File: src/rtl/scan_chain_ctrl.sv
// scan_chain_ctrl: serialises a parallel word into a register_cell chain, strobes update, reads back old contents
module scan_chain_ctrl #(
    parameter int CHAIN_LEN = 16,
    parameter int UPD_HOLD  = 1
) (
    input  logic                 clk,
    input  logic                 reset,
    input  logic                 start_i,
    input  logic [CHAIN_LEN-1:0] data_in_i,
    input  logic                 chain_ret_i,
    output logic                 chain_in_o,
    output logic                 enable_o,
    output logic                 update_o,
    output logic                 busy_o,
    output logic                 done_o,
    output logic [CHAIN_LEN-1:0] rd_data_o
);
    localparam int MAXC = CHAIN_LEN > UPD_HOLD ? CHAIN_LEN : UPD_HOLD;
    localparam int CW   = $clog2(MAXC + 1);

    typedef enum logic [1:0] {IDLE, SHIFT, UPDATE, FINISH} state_t;

    state_t               state_q, state_d;
    logic [CW-1:0]        cnt_q, cnt_d;
    logic [CHAIN_LEN-1:0] sh_q, sh_d, rd_q, rd_d, rd_data_q, rd_data_d;
    logic                 chain_in_q, chain_in_d, enable_q, enable_d;
    logic                 update_q, update_d, busy_q, busy_d, done_q, done_d;

    // state and registered outputs; reset never touches update, so cell outputs survive
    always_ff @(posedge clk) begin
        if (reset) begin
            state_q    <= IDLE;
            cnt_q      <= '0;
            sh_q       <= '0;
            rd_q       <= '0;
            rd_data_q  <= '0;
            chain_in_q <= 1'b0;
            enable_q   <= 1'b0;
            update_q   <= 1'b0;
            busy_q     <= 1'b0;
            done_q     <= 1'b0;
        end else begin
            state_q    <= state_d;
            cnt_q      <= cnt_d;
            sh_q       <= sh_d;
            rd_q       <= rd_d;
            rd_data_q  <= rd_data_d;
            chain_in_q <= chain_in_d;
            enable_q   <= enable_d;
            update_q   <= update_d;
            busy_q     <= busy_d;
            done_q     <= done_d;
        end
    end

    // sequencing: MSB first out, tail bits captured into rd while shifting
    always_comb begin
        state_d    = state_q;
        cnt_d      = cnt_q;
        sh_d       = sh_q;
        rd_d       = rd_q;
        rd_data_d  = rd_data_q;
        chain_in_d = chain_in_q;
        enable_d   = enable_q;
        update_d   = update_q;
        busy_d     = busy_q;
        done_d     = done_q;
        case (state_q)
            IDLE: begin
                if (start_i) begin
                    state_d    = SHIFT;
                    sh_d       = data_in_i;
                    cnt_d      = '0;
                    enable_d   = 1'b1;
                    chain_in_d = data_in_i[CHAIN_LEN-1];
                    busy_d     = 1'b1;
                end
            end
            SHIFT: begin
                rd_d       = {rd_q[CHAIN_LEN-2:0], chain_ret_i};
                sh_d       = sh_q << 1;
                chain_in_d = sh_q[CHAIN_LEN-2];
                cnt_d      = cnt_q + CW'(1);
                if (cnt_q == CW'(CHAIN_LEN - 1)) begin
                    state_d    = UPDATE;
                    enable_d   = 1'b0;
                    update_d   = 1'b1;
                    chain_in_d = 1'b0;
                    cnt_d      = '0;
                end
            end
            UPDATE: begin
                cnt_d = cnt_q + CW'(1);
                if (cnt_q == CW'(UPD_HOLD - 1)) begin
                    state_d   = FINISH;
                    update_d  = 1'b0;
                    done_d    = 1'b1;
                    rd_data_d = rd_q;
                    cnt_d     = '0;
                end
            end
            FINISH: begin
                state_d = IDLE;
                done_d  = 1'b0;
                busy_d  = 1'b0;
            end
            default: state_d = IDLE;
        endcase
    end

    assign chain_in_o = chain_in_q;
    assign enable_o   = enable_q;
    assign update_o   = update_q;
    assign busy_o     = busy_q;
    assign done_o     = done_q;
    assign rd_data_o  = rd_data_q;
endmodule

File: config.mk
export PLATFORM = asap7
export DESIGN_NAME = scan_chain_ctrl
export DESIGN_NICKNAME = d
export VERILOG_FILES = /design/src/rtl/scan_chain_ctrl.sv
export SDC_FILE = /design/constraint.sdc
export NUM_CORES = 1
export LEC_CHECK = 0
export ABC_AREA = 0
export ABC_CLOCK_PERIOD_IN_PS = 149
export BUFFER_PORTS_ARGS = -buffer_cell BUFx4_ASAP7_75t_R
export CORE_MARGIN = 1.5
export CORE_UTILIZATION = 52
export CORNER = BC
export DETAILED_ROUTE_END_ITERATION = 6
export PLACE_DENSITY = 0.78
export SLEW_MARGIN = 25
export SYNTH_ARGS = -nofsm -noshare
export SYNTH_HDL_FRONTEND = slang
export SYNTH_SLANG_ARGS = --single-unit
export TNS_END_PERCENT = 5
File: constraint.sdc
# times in ps, capacitances in fF
create_clock -name clk -period 149 [get_ports clk]
set_input_delay 7.45 -clock clk [delete_from_list [all_inputs] [get_ports clk]]
set_output_delay 7.45 -clock clk [all_outputs]
set_load 3 [all_outputs]
Word-level counts from Yosys, hierarchy flattened

Cells that the tools add are included.

Equal/unequal tests: 7
Multiplexer cells: 22
Reductions and logical operators: 15
$add $sub $neg: 1

Operators with widths:

| kind                | number |
|---|---|
| $pmux 15 s2         | 1 |
| $mux 15             | 1 |
| $mux 5              | 3 |
| $pmux 5 s3          | 1 |
| $pmux 1 s2          | 5 |
| $reduce_and 2->1    | 5 |
| $reduce_and 3->1    | 3 |
| $pmux 2 s4          | 1 |
| $reduce_bool 2->1   | 4 |
| $mux 1              | 7 |
| $mux 2              | 3 |
| $ne 2x2->1 const B  | 3 |
| $add 5x1->5 const B | 1 |
| $eq 5x4->1 const B  | 1 |
| $logic_not 5->1     | 1 |
| $eq 2x2->1 const B  | 2 |
| $reduce_bool 3->1   | 1 |
| $eq 2x1->1 const B  | 1 |
| $logic_not 2->1     | 1 |

Bits in registers: 59
Bits of input ports: 20

Longest topological paths before layout

Gate-level depths: netlist (run 1).

Word-level depth: 3
Depth in mapped cells: 6
Mapped depth without buffers: 4

Worst setup path before layout (run 1)

Ideal clock, no wire load.

Path kind: reg-to-reg
From: register state_q[0]
To: register sh_q[10]
Setup time: 15.0 ps
Period minus slack after synthesis: 169.6 ps
Stages on the path, launching flop included: 7
Data required time: 134.0 ps
Buffers on the path: 2
Arrival time: 154.5 ps
Slack: -20.6 ps
Cells stage by stage: DFFHQNx1 INVx2 OAI21x1 OR2x2 BUFx2 BUFx3 OA21x2

Longest elaborated chain between the ends: 3
Elaborated cells between the ends (all ways): 6

RTL lines:

| element                                                          | line | source |
|---|---|---|
| start: declaration                                               | 23   | `state_t state_q, state_d;` |
| start signal: assignment                                         | 43   | `state_q <= state_d;` |
| $eq 2x1->1 or $logic_not 2->1 (tied branches)                    | 68   | `case (state_q)` |
| $reduce_bool 2->1 (no source line) or $ne 2x2->1 (tied branches) | -    |  |
| $reduce_and 2->1 (no source line)                                | -    |  |
| end signal: assignment                                           | 34   | `sh_q <= '0;` |
| end signal: assignment                                           | 45   | `sh_q <= sh_d;` |
| end: declaration                                                 | 25   | `logic [CHAIN_LEN-1:0] sh_q, sh_d, rd_q, rd_d, rd_data_q, rd_data_d;` |

Parallel ways exist; a longest one is shown, timed or not.
A chain may end at the register's enable or synchronous reset.

Worst setup path after layout (run 1)

From: register cnt_q[2]
To: register cnt_q[4]

Longest elaborated chain between the ends: 3
Elaborated cells between the ends (all ways): 6

RTL lines:

| element                             | line   | source |
|---|---|---|
| start: declaration                  | 24     | `logic [CW-1:0] cnt_q, cnt_d;` |
| start signal: assignment            | 44     | `cnt_q <= cnt_d;` |
| $add 5x1->5 (tied with other cells) | 83, 93 |  |
| $mux 5, on equally long branches    | 94, 84 |  |
| $pmux 5 s3 (*)                      | 68     |  |

Mark *: on every way between the ends. The rest lies on a longest branch, timed or not.

==> results of run 1 <==
sequential cells by signal (all words and copies together), names as in the netlist:
| register | count |
|---|---|
| busy_o | 1 |
| chain_in_o | 1 |
| cnt_q | 5 |
| done_o | 1 |
| enable_o | 1 |
| rd_data_o | 16 |
| rd_q | 16 |
| sh_q | 15 |
| state_q | 2 |
| update_o | 1 |
tightest hold or removal path, delay by kind of cell:
family / cells / cell delay [ps]
buffers and inverters: 1 / 15
AO/OA/AOI/OAI: 1 / 12
AND/OR/NAND/NOR: 2 / 25
per-layer routing:
metal	wire length [um]	vias to the layer above	track usage	part of all wire
M1	-	1089	-	-
M5	24	0	0.02682	0.036
M2	250	1401	0.1287	0.38
M4	49	26	0.02510	0.074
M6	0	0	0	0
M3	341	106	0.1309	0.51
M7	0	-	0	0
where the power goes:
group | total, W | leakage (nW) | switching (W) | internal, W
registers | 0.000657 | 9.63 | 0.0000259 | 0.000631
clock network | 0.000457 | 1.25 | 0.000209 | 0.000248
logic | 0.000189 | 21.8 | 0.0000811 | 0.000108
cell usage in the layout, fill, tap and decap left out:
cell type and n:
AND2x2 4, AND2x4 1, AND3x1 2, AND3x4 1, AND4x1 1, AND4x2 1, AND5x2 1, AO21x1 5
AO221x1 1, AO32x1 2, AOI211x1 3, AOI21x1 3, AOI221x1 14, BUFx12 3, BUFx2 44, BUFx3 21
BUFx4 40, BUFx4f 1, BUFx6f 13, DFFHQNx1 58, DFFHQNx2 1, INVx1 35, INVx4 1, INVx5 1
NAND2x1 35, NAND2x2 2, NAND3x1 1, NAND3x2 1, NOR2x1 3, OA211x2 37, OA21x2 18, OAI21x1 1
OR2x2 2, OR3x1 3, XNOR2x1 1
logic make-up (layout without fill, tap and decap cells):
logic type / count (synthesis) / after routing / synth area share
buf+inv: 57 / 159 / 0.09533
simple gates: 58 / 58 / 0.1521
xor+xnor: 1 / 1 / 0.004669
flops: 59 / 59 / 0.4591
compound gates: 84 / 84 / 0.2887
path summary, 6_finish.rpt:
| path | start | end | slack, ps | depth (start not counted) |
|---|---|---|---|---|
| worst max-delay path | cnt_q[2]$_SDFFE_PP0P_ | cnt_q[4]$_SDFFE_PP0P_ | -5 | 5 |
| worst max register to register | cnt_q[2]$_SDFFE_PP0P_ | cnt_q[4]$_SDFFE_PP0P_ | -5 | 5 |
| worst min register to register | enable_o$_SDFFE_PP0P_ | enable_o$_SDFFE_PP0P_ | 43 | 1 |
| worst min-delay path | data_in_i[0] | sh_q[0]$_SDFFE_PP0P_ | 2 | 4 |
cell type report:
class	instances	area [um^2]
Sequential cell	59	17.22
Multi-Input combinational cell	143	16.88
Clock buffer	15	1.618
Tap cell	60	1.750
Inverter	37	1.720
Fill cell	341	18.82
Timing Repair Buffer	107	10.22
timing repair:
item | in CTS | in global routing
hold buffers | 33 | 0
pin swaps | 4 | 5
hold endpoints to repair | 19 | 0
setup endpoints to repair | 35 | 39
setup buffers | 2 | 0
resized for setup | 6 | 4
per-stage QoR:
step	instances	total power [W]
final	421	0.001303
after global routing	421	0.001334
after CTS	421	0.001303
after detailed placement	371	0.0008437
after global placement	371	0.0008427
after floorplan	259	0.0007994
==> impl_metrics.env, run 1 <==
export IMPL_synth_cells=259
export IMPL_fin_worst_skew_ps=3.129
export IMPL_root_buffer="BUFx2"
export IMPL_period_needed_ps=154.1
export IMPL_die_h_um=11.49
export IMPL_io_pins=41
export IMPL_syn_to_final_growth_pct=31.87
export IMPL_hold_path_class="primary input to register"
export IMPL_path_cells="AND5x2, BUFx6f, NAND3x1, AO32x1, OA211x2"
export IMPL_coreArea_um2=68.23
export IMPL_max_stage_delay_ps=44
export IMPL_vias_per_cell=6.228
export IMPL_vdd_drop_max_v=0.007326
export IMPL_antenna_cells=0
export IMPL_totalWireLength_um=666
export IMPL_placed_area_um2=44.79
export IMPL_grt_max_degree=41
export IMPL_vias=2622
export IMPL_yosys_top_cells_count="DFFHQNx1, OA211x2, INVx1, NAND2x1, OA21x2"
export IMPL_cp_required_ps=192
export IMPL_hold_slack_ps=2.099
export IMPL_fmax_mhz=6488
export IMPL_die_w_um=11.49
export IMPL_failed_checks="setup timing"
export IMPL_fin_util=0.7241
export IMPL_timing_critical_path_fanout_max=3
export IMPL_final_hold_viol_count=0
export IMPL_die_area_um2=132.0
export IMPL_numPortBuffers=40
export IMPL_overflow=0
export IMPL_worstPathArrival_ps=197
export IMPL_grt_pass1_wl_mm=1.124
export IMPL_endpoint_kind="register"
export IMPL_worst_pin_slew_ps=42.10
export IMPL_dp_hpwl_um=466.5
export IMPL_rsz0062_at_grt="yes"
export IMPL_fin_nets=377
export IMPL_setup_viol=35
export IMPL_synthFlopType="DFFHQNx1"
export IMPL_drcViolationCount=0
export IMPL_critical_path_top_delay_family="compound AO/OA/AOI/OAI gates"
export IMPL_drt_iter0_drc=75
export IMPL_pre_cts_ws_ps=-13.03
export IMPL_synth_seq_cells=59
export IMPL_htreeDepth=3
export IMPL_async_reset_ff_frac=0
export IMPL_yosysTopAreaCellShare=0.4591
export IMPL_grt_pass1_vias=2545
export IMPL_initial_core_util=0.5492
export IMPL_tns_ps=-100.4
export IMPL_yosysTopAreaCell="DFFHQNx1"
export IMPL_cap_viol_max_count=0
export IMPL_synthTopCellsByArea="DFFHQNx1, OA211x2, NAND2x1"
export IMPL_synth_warnings=1
export IMPL_synth_area_per_cell_um2=0.1447
export IMPL_path_class="register to register"
export IMPL_ant_nets=0
export IMPL_power_leakage_nw=32.68
export IMPL_wire_per_inst_um=1.582
export IMPL_synthDistinctLibCells=29
export IMPL_status="finished with violations"
export IMPL_layout_worst_path_cycle_share=1.034
export IMPL_clockBufferDepth=2
export IMPL_clkTransAtPathRegs_ps=21
export IMPL_synth_nets=279
export IMPL_synthMostInstantiatedCell="DFFHQNx1"
export IMPL_power_density_nw_per_um2=26370
export IMPL_first_pass_iters=4
export IMPL_num_rows=30
export IMPL_cts_tree="built"
export IMPL_path_buf_inv=1
export IMPL_clkLatencyLatePin_ps=44
export IMPL_final_max_slew_viol_count=0
export IMPL_seq_area_frac_synth=0.4591
export IMPL_clock_sinks=59
export IMPL_cts_buffers_inserted=9
export IMPL_worst_slack_ps=-5.138
export IMPL_final_area_um2=49.41
export IMPL_grt_total_usage=0.06391
export IMPL_max_slew_margin_rel=0.8684
export IMPL_layout_drive_gt1_share=0.5346
export IMPL_cpMaxStageDelayCell="DFFHQNx1"
export IMPL_crit_path_start_kind="register"
export IMPL_synthesis_area_um2=37.47
export IMPL_gp_congestion=0.5316
Note: power is estimated with default switching activity, not from simulation.
==> run 2, diff against run 1 <==
ABC_AREA = 1   (was 0)
PLACE_DENSITY = 0.84   (was 0.78)
RECOVER_POWER = 100   (was not set)
==> run 2 against run 1 <==
  * The flow still finishes with violations (setup timing)
  * Critical path depth rose by 1
  * Via count up 7.7%
  * Design area grew 5.8%
  * Flip-flop and latch count stayed put
  * Sequential share of layout area fell by 1.9 points
  * Non-clock buffer count is 2 higher
  * Clock skew rose by 0.46 ps
==> impl_metrics.env, run 2 <==
export IMPL_cap_viol_max_count=0
export IMPL_worst_hold_path_endpoint="cnt_q[4]$_SDFFE_PP0P_"
export IMPL_overflow=0
export IMPL_clkTransAtPathRegs_ps=22
export IMPL_synthesis_area_um2=39.09
export IMPL_coreArea_um2=72.32
export IMPL_layout_common_cells="DFFHQNx1, INVx1, BUFx2, BUFx4, OA21x2"
export IMPL_grt_total_usage=0.06599
export IMPL_synthMostInstantiatedCell="DFFHQNx1"
export IMPL_p_int_w=0.001158
export IMPL_clockBufferDepth=2
export IMPL_setup_viol=4
export IMPL_gp_congestion=0.5132
export IMPL_vias_per_cell=5.960
export IMPL_period_needed_ps=150.8
export IMPL_reg2reg_depth=6
export IMPL_endpoint_kind="register"
export IMPL_crit_path_start_kind="register"
export IMPL_dp_cells=423
export IMPL_drt_iter0_drc=38
export IMPL_die_area_um2=136.2
export IMPL_die_h_um=11.67
export IMPL_grt_pass1_vias=2745
export IMPL_multi_input_area_um2=18.50
export IMPL_clkLatencyLatePin_ps=45
export IMPL_fmax_mhz=6633
export IMPL_failed_checks="setup timing"
export IMPL_layout_worst_path_cycle_share=1.012
export IMPL_clkPwrFrac=0.420
export IMPL_seq_area_um2=17.22
export IMPL_layout_drive_gt1_share=0.4830
export IMPL_yosys_area_share_adder=0
export IMPL_ant_nets=0
export IMPL_synth_cells=303
export IMPL_final_area_um2=52.28
export IMPL_p_sw_w=0.0003518
export IMPL_yosys_top_cells_count="DFFHQNx1, INVx1, OA21x2, NOR2x1, NAND2x1"
export IMPL_synth_area_per_cell_um2=0.1290
export IMPL_cts_buffers_inserted=9
export IMPL_yosysTopAreaCell="DFFHQNx1"
export IMPL_fin_cells=474
export IMPL_fill_cells=329
export IMPL_antenna_cells=0
export IMPL_tns_ps=-4.972
export IMPL_syn_to_final_growth_pct=33.76
export IMPL_final_common_cell="DFFHQNx1"
export IMPL_synth_comb_area_leader="compound AO/OA/AOI/OAI gates"
export IMPL_rsz0062_at_grt="yes"
export IMPL_die_w_um=11.67
export IMPL_worst_pin_slew_ps=80.12
export IMPL_clock_sinks=59
export IMPL_placed_area_um2=46.99
export IMPL_final_max_slew_viol_count=0
export IMPL_cp_required_ps=181
export IMPL_vdd_drop_max_v=0.01071
export IMPL_worst_slack_ps=-1.767
export IMPL_synthDistinctLibCells=27
export IMPL_synth_seq_cells=59
export IMPL_reg2reg_slack_ps=-2
export IMPL_worstPathArrival_ps=183
export IMPL_synth_nets=323
export IMPL_combPwrFrac=0.149
export IMPL_final_hold_viol_count=0
export IMPL_root_buffer="BUFx2"
export IMPL_worstReg2RegStart="state_q[1]$_SDFFE_PP0P_"
export IMPL_vias=2825
export IMPL_synthTopCellsByArea="DFFHQNx1, OA21x2, AOI21x1"
export IMPL_yosysTopAreaCellShare=0.4401
export IMPL_fin_nets=428
export IMPL_totalWireLength_um=720
export IMPL_swShare=0.2330
export IMPL_async_reset_ff_frac=0
export IMPL_path_class="register to register"
export IMPL_hold_path_class="primary input to register"
export IMPL_htreeDepth=3
export IMPL_cts_tree="built"
export IMPL_seq_area_frac_synth=0.4401
export IMPL_status="finished with violations"
export IMPL_min_path_cells=5
export IMPL_synth_warnings=1
export IMPL_grt_pass1_wl_mm=1.187
export IMPL_timing_critical_path_fanout_max=4
export IMPL_num_rows=31
export IMPL_yosys_area_share_xor_xnor=0.004103
export IMPL_io_pins=41
export IMPL_seqPwrFrac=0.431
export IMPL_synth_compound_area_frac=0.2760
export IMPL_wire_per_inst_um=1.519
export IMPL_drcViolationCount=0
export IMPL_min_from="reset"
export IMPL_max_slew_margin_rel=0.7496
export IMPL_fin_util=0.7230
export IMPL_yosys_area_share_simple=0.1887
export IMPL_grt_max_degree=31
export IMPL_numPortBuffers=40
export IMPL_hold_slack_ps=1.696
export IMPL_first_pass_iters=2
export IMPL_fin_worst_skew_ps=3.588
export IMPL_r2r_end="cnt_q[1]$_SDFFE_PP0P_"
export IMPL_power_leakage_nw=34.34
export IMPL_power_density_nw_per_um2=28870
export IMPL_dp_hpwl_um=477.5
export IMPL_synthFlopType="DFFHQNx1"
export IMPL_initial_core_util=0.5405
## run 2: cell count changes in the layout (fill, tap and decap cells not counted), sizes merged, moves of 10 or more
| cell | delta |
|---|---|
| AND2 | +14 |
| AOI21 | +19 |
| AOI221 | -13 |
| INV | +13 |
| NAND2 | -10 |
| NOR2 | +25 |
| OA21 | +13 |
| OA211 | -24 |
| OAI21 | +19 |
## run 2: cell families (layout without fill, tap and decap cells)
kind of cell	Yosys count	in the layout
AO/OA/AOI/OAI	96	96
AND/OR/NAND/NOR	82	82
buffers and inverters	65	174
flip-flops	59	59
XOR/XNOR	1	1
## run 2: worst max-delay path by stage
stage | start | endpoint | cells after the start
final | state_q[1]$_SDFFE_PP0P_ | cnt_q[1]$_SDFFE_PP0P_ | 6
after global routing | state_q[1]$_SDFFE_PP0P_ | sh_q[1]$_SDFFE_PP0P_ | 5
after CTS | state_q[1]$_SDFFE_PP0P_ | cnt_q[1]$_SDFFE_PP0P_ | 6
after detailed placement | state_q[0]$_SDFFE_PP0P_ | sh_q[8]$_SDFFE_PP0P_ | 5
after global placement | state_q[0]$_SDFFE_PP0P_ | sh_q[9]$_SDFFE_PP0P_ | 5
after floorplan | state_q[0]$_SDFFE_PP0P_ | sh_q[10]$_SDFFE_PP0P_ | 5
## run 2: layout make-up
type	count	share of cell area
inverters	50	0.04322
well taps	62	0.03458
multi-input cells	179	0.3539
flip-flops and latches	59	0.3293
repair buffers	109	0.1941
clock buffers	15	0.04490
## run 2: layer usage
metal  GRT usage  wire length [um]
M6             0                 0
M2        0.1346               273
M5       0.02153                27
M7             0                 0
M3        0.1369               359
M4       0.02703                59
## run 2: what timing repair did
item | 4_1_cts | 5_1_grt
setup buffers | 0 | 1
hold buffers | 33 | 1
gates cloned | 0 | 1
pin swaps | 0 | 5
gates resized for setup | 0 | 8
setup endpoints to repair | 1 | 33
endpoints found under the hold margin | 17 | 1
## run 2: power groups by stage
stage               registers, W  clock network, W  logic [W]
detailed placement      0.000673                 0   0.000200
CTS                     0.000650          0.000636   0.000219
finish                  0.000651          0.000634   0.000225
global placement        0.000673                 0   0.000198
global route            0.000652          0.000656   0.000234
floorplan               0.000673                 0   0.000148
## run 2: worst max-delay path, cell delays in order, from the launching register on
cell	delay, ps
DFFHQNx1	44
INVx2	12
NOR2x1	22
BUFx3	19
NOR2x1	9
OR3x1	22
AOI21x1	8
## run 2: per-stage QoR
stage	power (W)	worst slack (ps)
after detailed placement	0.0008726	-1.421
after floorplan	0.0008207	-14.59
after global placement	0.0008708	0.8448
after CTS	0.001505	-1.791
after global routing	0.001543	-4.657
final	0.001510	-1.767
==> run 3, diff against run 2 <==
REMOVE_ABC_BUFFERS = 1   (was not set)
SLEW_MARGIN = 20   (was 25)
==> run 3 against run 2 <==
  * Wire length shrank 5.3%
  * The run still ends with setup timing unresolved
  * Flip-flop and latch count is the same
  * Sequential share of layout area grew 0.54 points
  * Sequential power is essentially flat
  * Utilization shrank 1.2 points
  * Largest cell class unchanged
  * Highest routed layer unchanged
  * Maximum frequency shrank 3.2%
  * Register-to-register slack lost 5 ps
  * Non-clock buffer count is the same
  * Critical path depth is the same
==> impl_metrics.env, run 3 (synthesized netlist as in run 2, its figures left out) <==
export IMPL_setup_viol=10
export IMPL_dp_hpwl_um=482.5
export IMPL_power_density_nw_per_um2=25120
export IMPL_wire_per_inst_um=1.436
export IMPL_numPortBuffers=40
export IMPL_rsz0062_at_grt="yes"
export IMPL_clockBufferDepth=2
export IMPL_coreArea_um2=72.32
export IMPL_totalWireLength_um=682
export IMPL_fin_worst_skew_ps=3.043
export IMPL_cp_startpoint="state_q[1]$_SDFFE_PP0P_"
export IMPL_path_class="register to register"
export IMPL_grt_pass1_vias=2750
export IMPL_final_max_slew_viol_count=0
export IMPL_power_leakage_nw=33.24
export IMPL_max_slew_margin_rel=0.8542
export IMPL_min_path_cells=4
export IMPL_clkLatencyLatePin_ps=44
export IMPL_cp_required_ps=182
export IMPL_p_int_w=0.0009537
export IMPL_drcViolationCount=0
export IMPL_failed_checks="setup timing"
export IMPL_cts_tree="built"
export IMPL_gp_congestion=0.5087
export IMPL_clock_sinks=59
export IMPL_initial_core_util=0.5405
export IMPL_htreeDepth=3
export IMPL_die_w_um=11.67
export IMPL_reg2reg_slack_ps=-7
export IMPL_final_common_cell="DFFHQNx1"
export IMPL_p_sw_w=0.0003383
export IMPL_reg2reg_depth=6
export IMPL_status="finished with violations"
export IMPL_vdd_drop_max_v=0.005438
export IMPL_worst_hold_path_endpoint="rd_q[0]$_SDFFE_PP0P_"
export IMPL_cts_setup_buffers=0
export IMPL_layout_drive_gt1_share=0.4843
export IMPL_worst_pin_slew_ps=46.66
export IMPL_worstReg2RegStart="state_q[1]$_SDFFE_PP0P_"
export IMPL_timing_critical_path_fanout_max=18
export IMPL_ant_nets=0
export IMPL_io_pins=41
export IMPL_first_pass_iters=2
export IMPL_fmax_mhz=6422
export IMPL_vias=2781
export IMPL_die_h_um=11.67
export IMPL_crit_path_start_kind="register"
export IMPL_fin_nets=428
export IMPL_worstPathArrival_ps=189
export IMPL_combPwrFrac=0.171
export IMPL_cap_viol_max_count=0
export IMPL_final_area_um2=51.44
export IMPL_grt_max_degree=25
export IMPL_endpoint_kind="register"
export IMPL_swShare=0.2618
export IMPL_cts_buffers_inserted=9
export IMPL_layout_worst_path_cycle_share=1.045
export IMPL_placed_area_um2=47.25
export IMPL_worst_slack_ps=-6.716
export IMPL_hold_path_class="primary input to register"
export IMPL_hold_slack_ps=5.404
export IMPL_overflow=0
export IMPL_root_buffer="BUFx2"
export IMPL_vias_per_cell=5.855
export IMPL_seqPwrFrac=0.503
export IMPL_syn_to_final_growth_pct=31.59
export IMPL_r2r_end="update_o$_SDFFE_PP0P_"
export IMPL_die_area_um2=136.2
export IMPL_clkPwrFrac=0.326
export IMPL_drt_iter0_drc=46
export IMPL_grt_pass1_wl_mm=1.183
export IMPL_grt_total_usage=0.06580
export IMPL_antenna_cells=0
export IMPL_layout_common_cells="DFFHQNx1, INVx1, BUFx2, BUFx4, OA21x2"
export IMPL_clkTransAtPathRegs_ps=21
export IMPL_period_needed_ps=155.7
export IMPL_fin_util=0.7113
export IMPL_num_rows=31
export IMPL_min_from="chain_ret_i"
export IMPL_final_hold_viol_count=0
## run 3: cell types whose count changed in the layout (fill, tap and decap cells not counted)
cell / delta
BUFx12: -2
BUFx24: -2
BUFx2: +2
BUFx4f: +3
## run 3: worst max path at each step
stage / slack (ps) / endpoint / cells after the start
6_report: -7 / update_o$_SDFFE_PP0P_ / 6
2_1_floorplan: -107 / cnt_q[4]$_SDFFE_PP0P_ / 6
4_1_cts: -2 / cnt_q[4]$_SDFFE_PP0P_ / 7
5_1_grt: -8 / update_o$_SDFFE_PP0P_ / 6
3_5_place_dp: -9 / cnt_q[2]$_SDFFE_PP0P_ / 7
3_3_place_gp: -7 / cnt_q[2]$_SDFFE_PP0P_ / 7
## run 3: through the flow
step / setup TNS [ps] / total power [W] / worst slack (ps) / instances
2_1_floorplan: -3400 / 0.0008138 / -106.9 / 288
3_3_place_gp: -75.42 / 0.0008695 / -6.669 / 425
3_5_place_dp: -120.5 / 0.0008722 / -9.269 / 425
4_1_cts: -3.841 / 0.001292 / -2.457 / 475
5_1_grt: -78.81 / 0.001321 / -7.976 / 475
6_report: -12.50 / 0.001292 / -6.716 / 475
## run 3: repair_timing
action | 4_1_cts | 5_1_grt
hold buffers | 34 | 0
endpoints found under the setup margin | 28 | 36
cloned | 0 | 0
endpoints found under the hold margin | 23 | 0
resized for setup | 3 | 2
pin swaps | 1 | 12
## run 3: area by class of cell
type / count / area (um^2)
Clock buffer: 16 / 1.502
Inverter: 50 / 2.260
Tap cell: 62 / 1.808
Fill cell: 353 / 20.88
Sequential cell: 59 / 17.22
Multi-Input combinational cell: 179 / 18.50
Timing Repair Buffer: 109 / 10.15
## run 3: routing by layer
layer	wire [um]	share of wire	GRT usage	up-vias
M7	0	0	0	-
M6	0	0	0	0
M5	22	0.032	0.02729	0
M4	58	0.085	0.02615	24
M3	336	0.49	0.1301	115
M2	265	0.39	0.1371	1463
M1	-	-	-	1179
## run 3: power groups by stage
stage          Combinational (W)  Clock (W)  Sequential, W
2_1_floorplan           0.000141          0       0.000672
3_5_place_dp            0.000199          0       0.000673
3_3_place_gp            0.000197          0       0.000673
5_1_grt                 0.000231   0.000439       0.000652
6_report                0.000221   0.000421       0.000650
4_1_cts                 0.000219   0.000422       0.000650
## run 3: critical path, stage by stage, from the launching register on
cell      delay [ps]
DFFHQNx1          44
INVx2             12
NOR2x1            19
BUFx6f            22
AND2x2            23
INVx1              8
AOI21x1            9
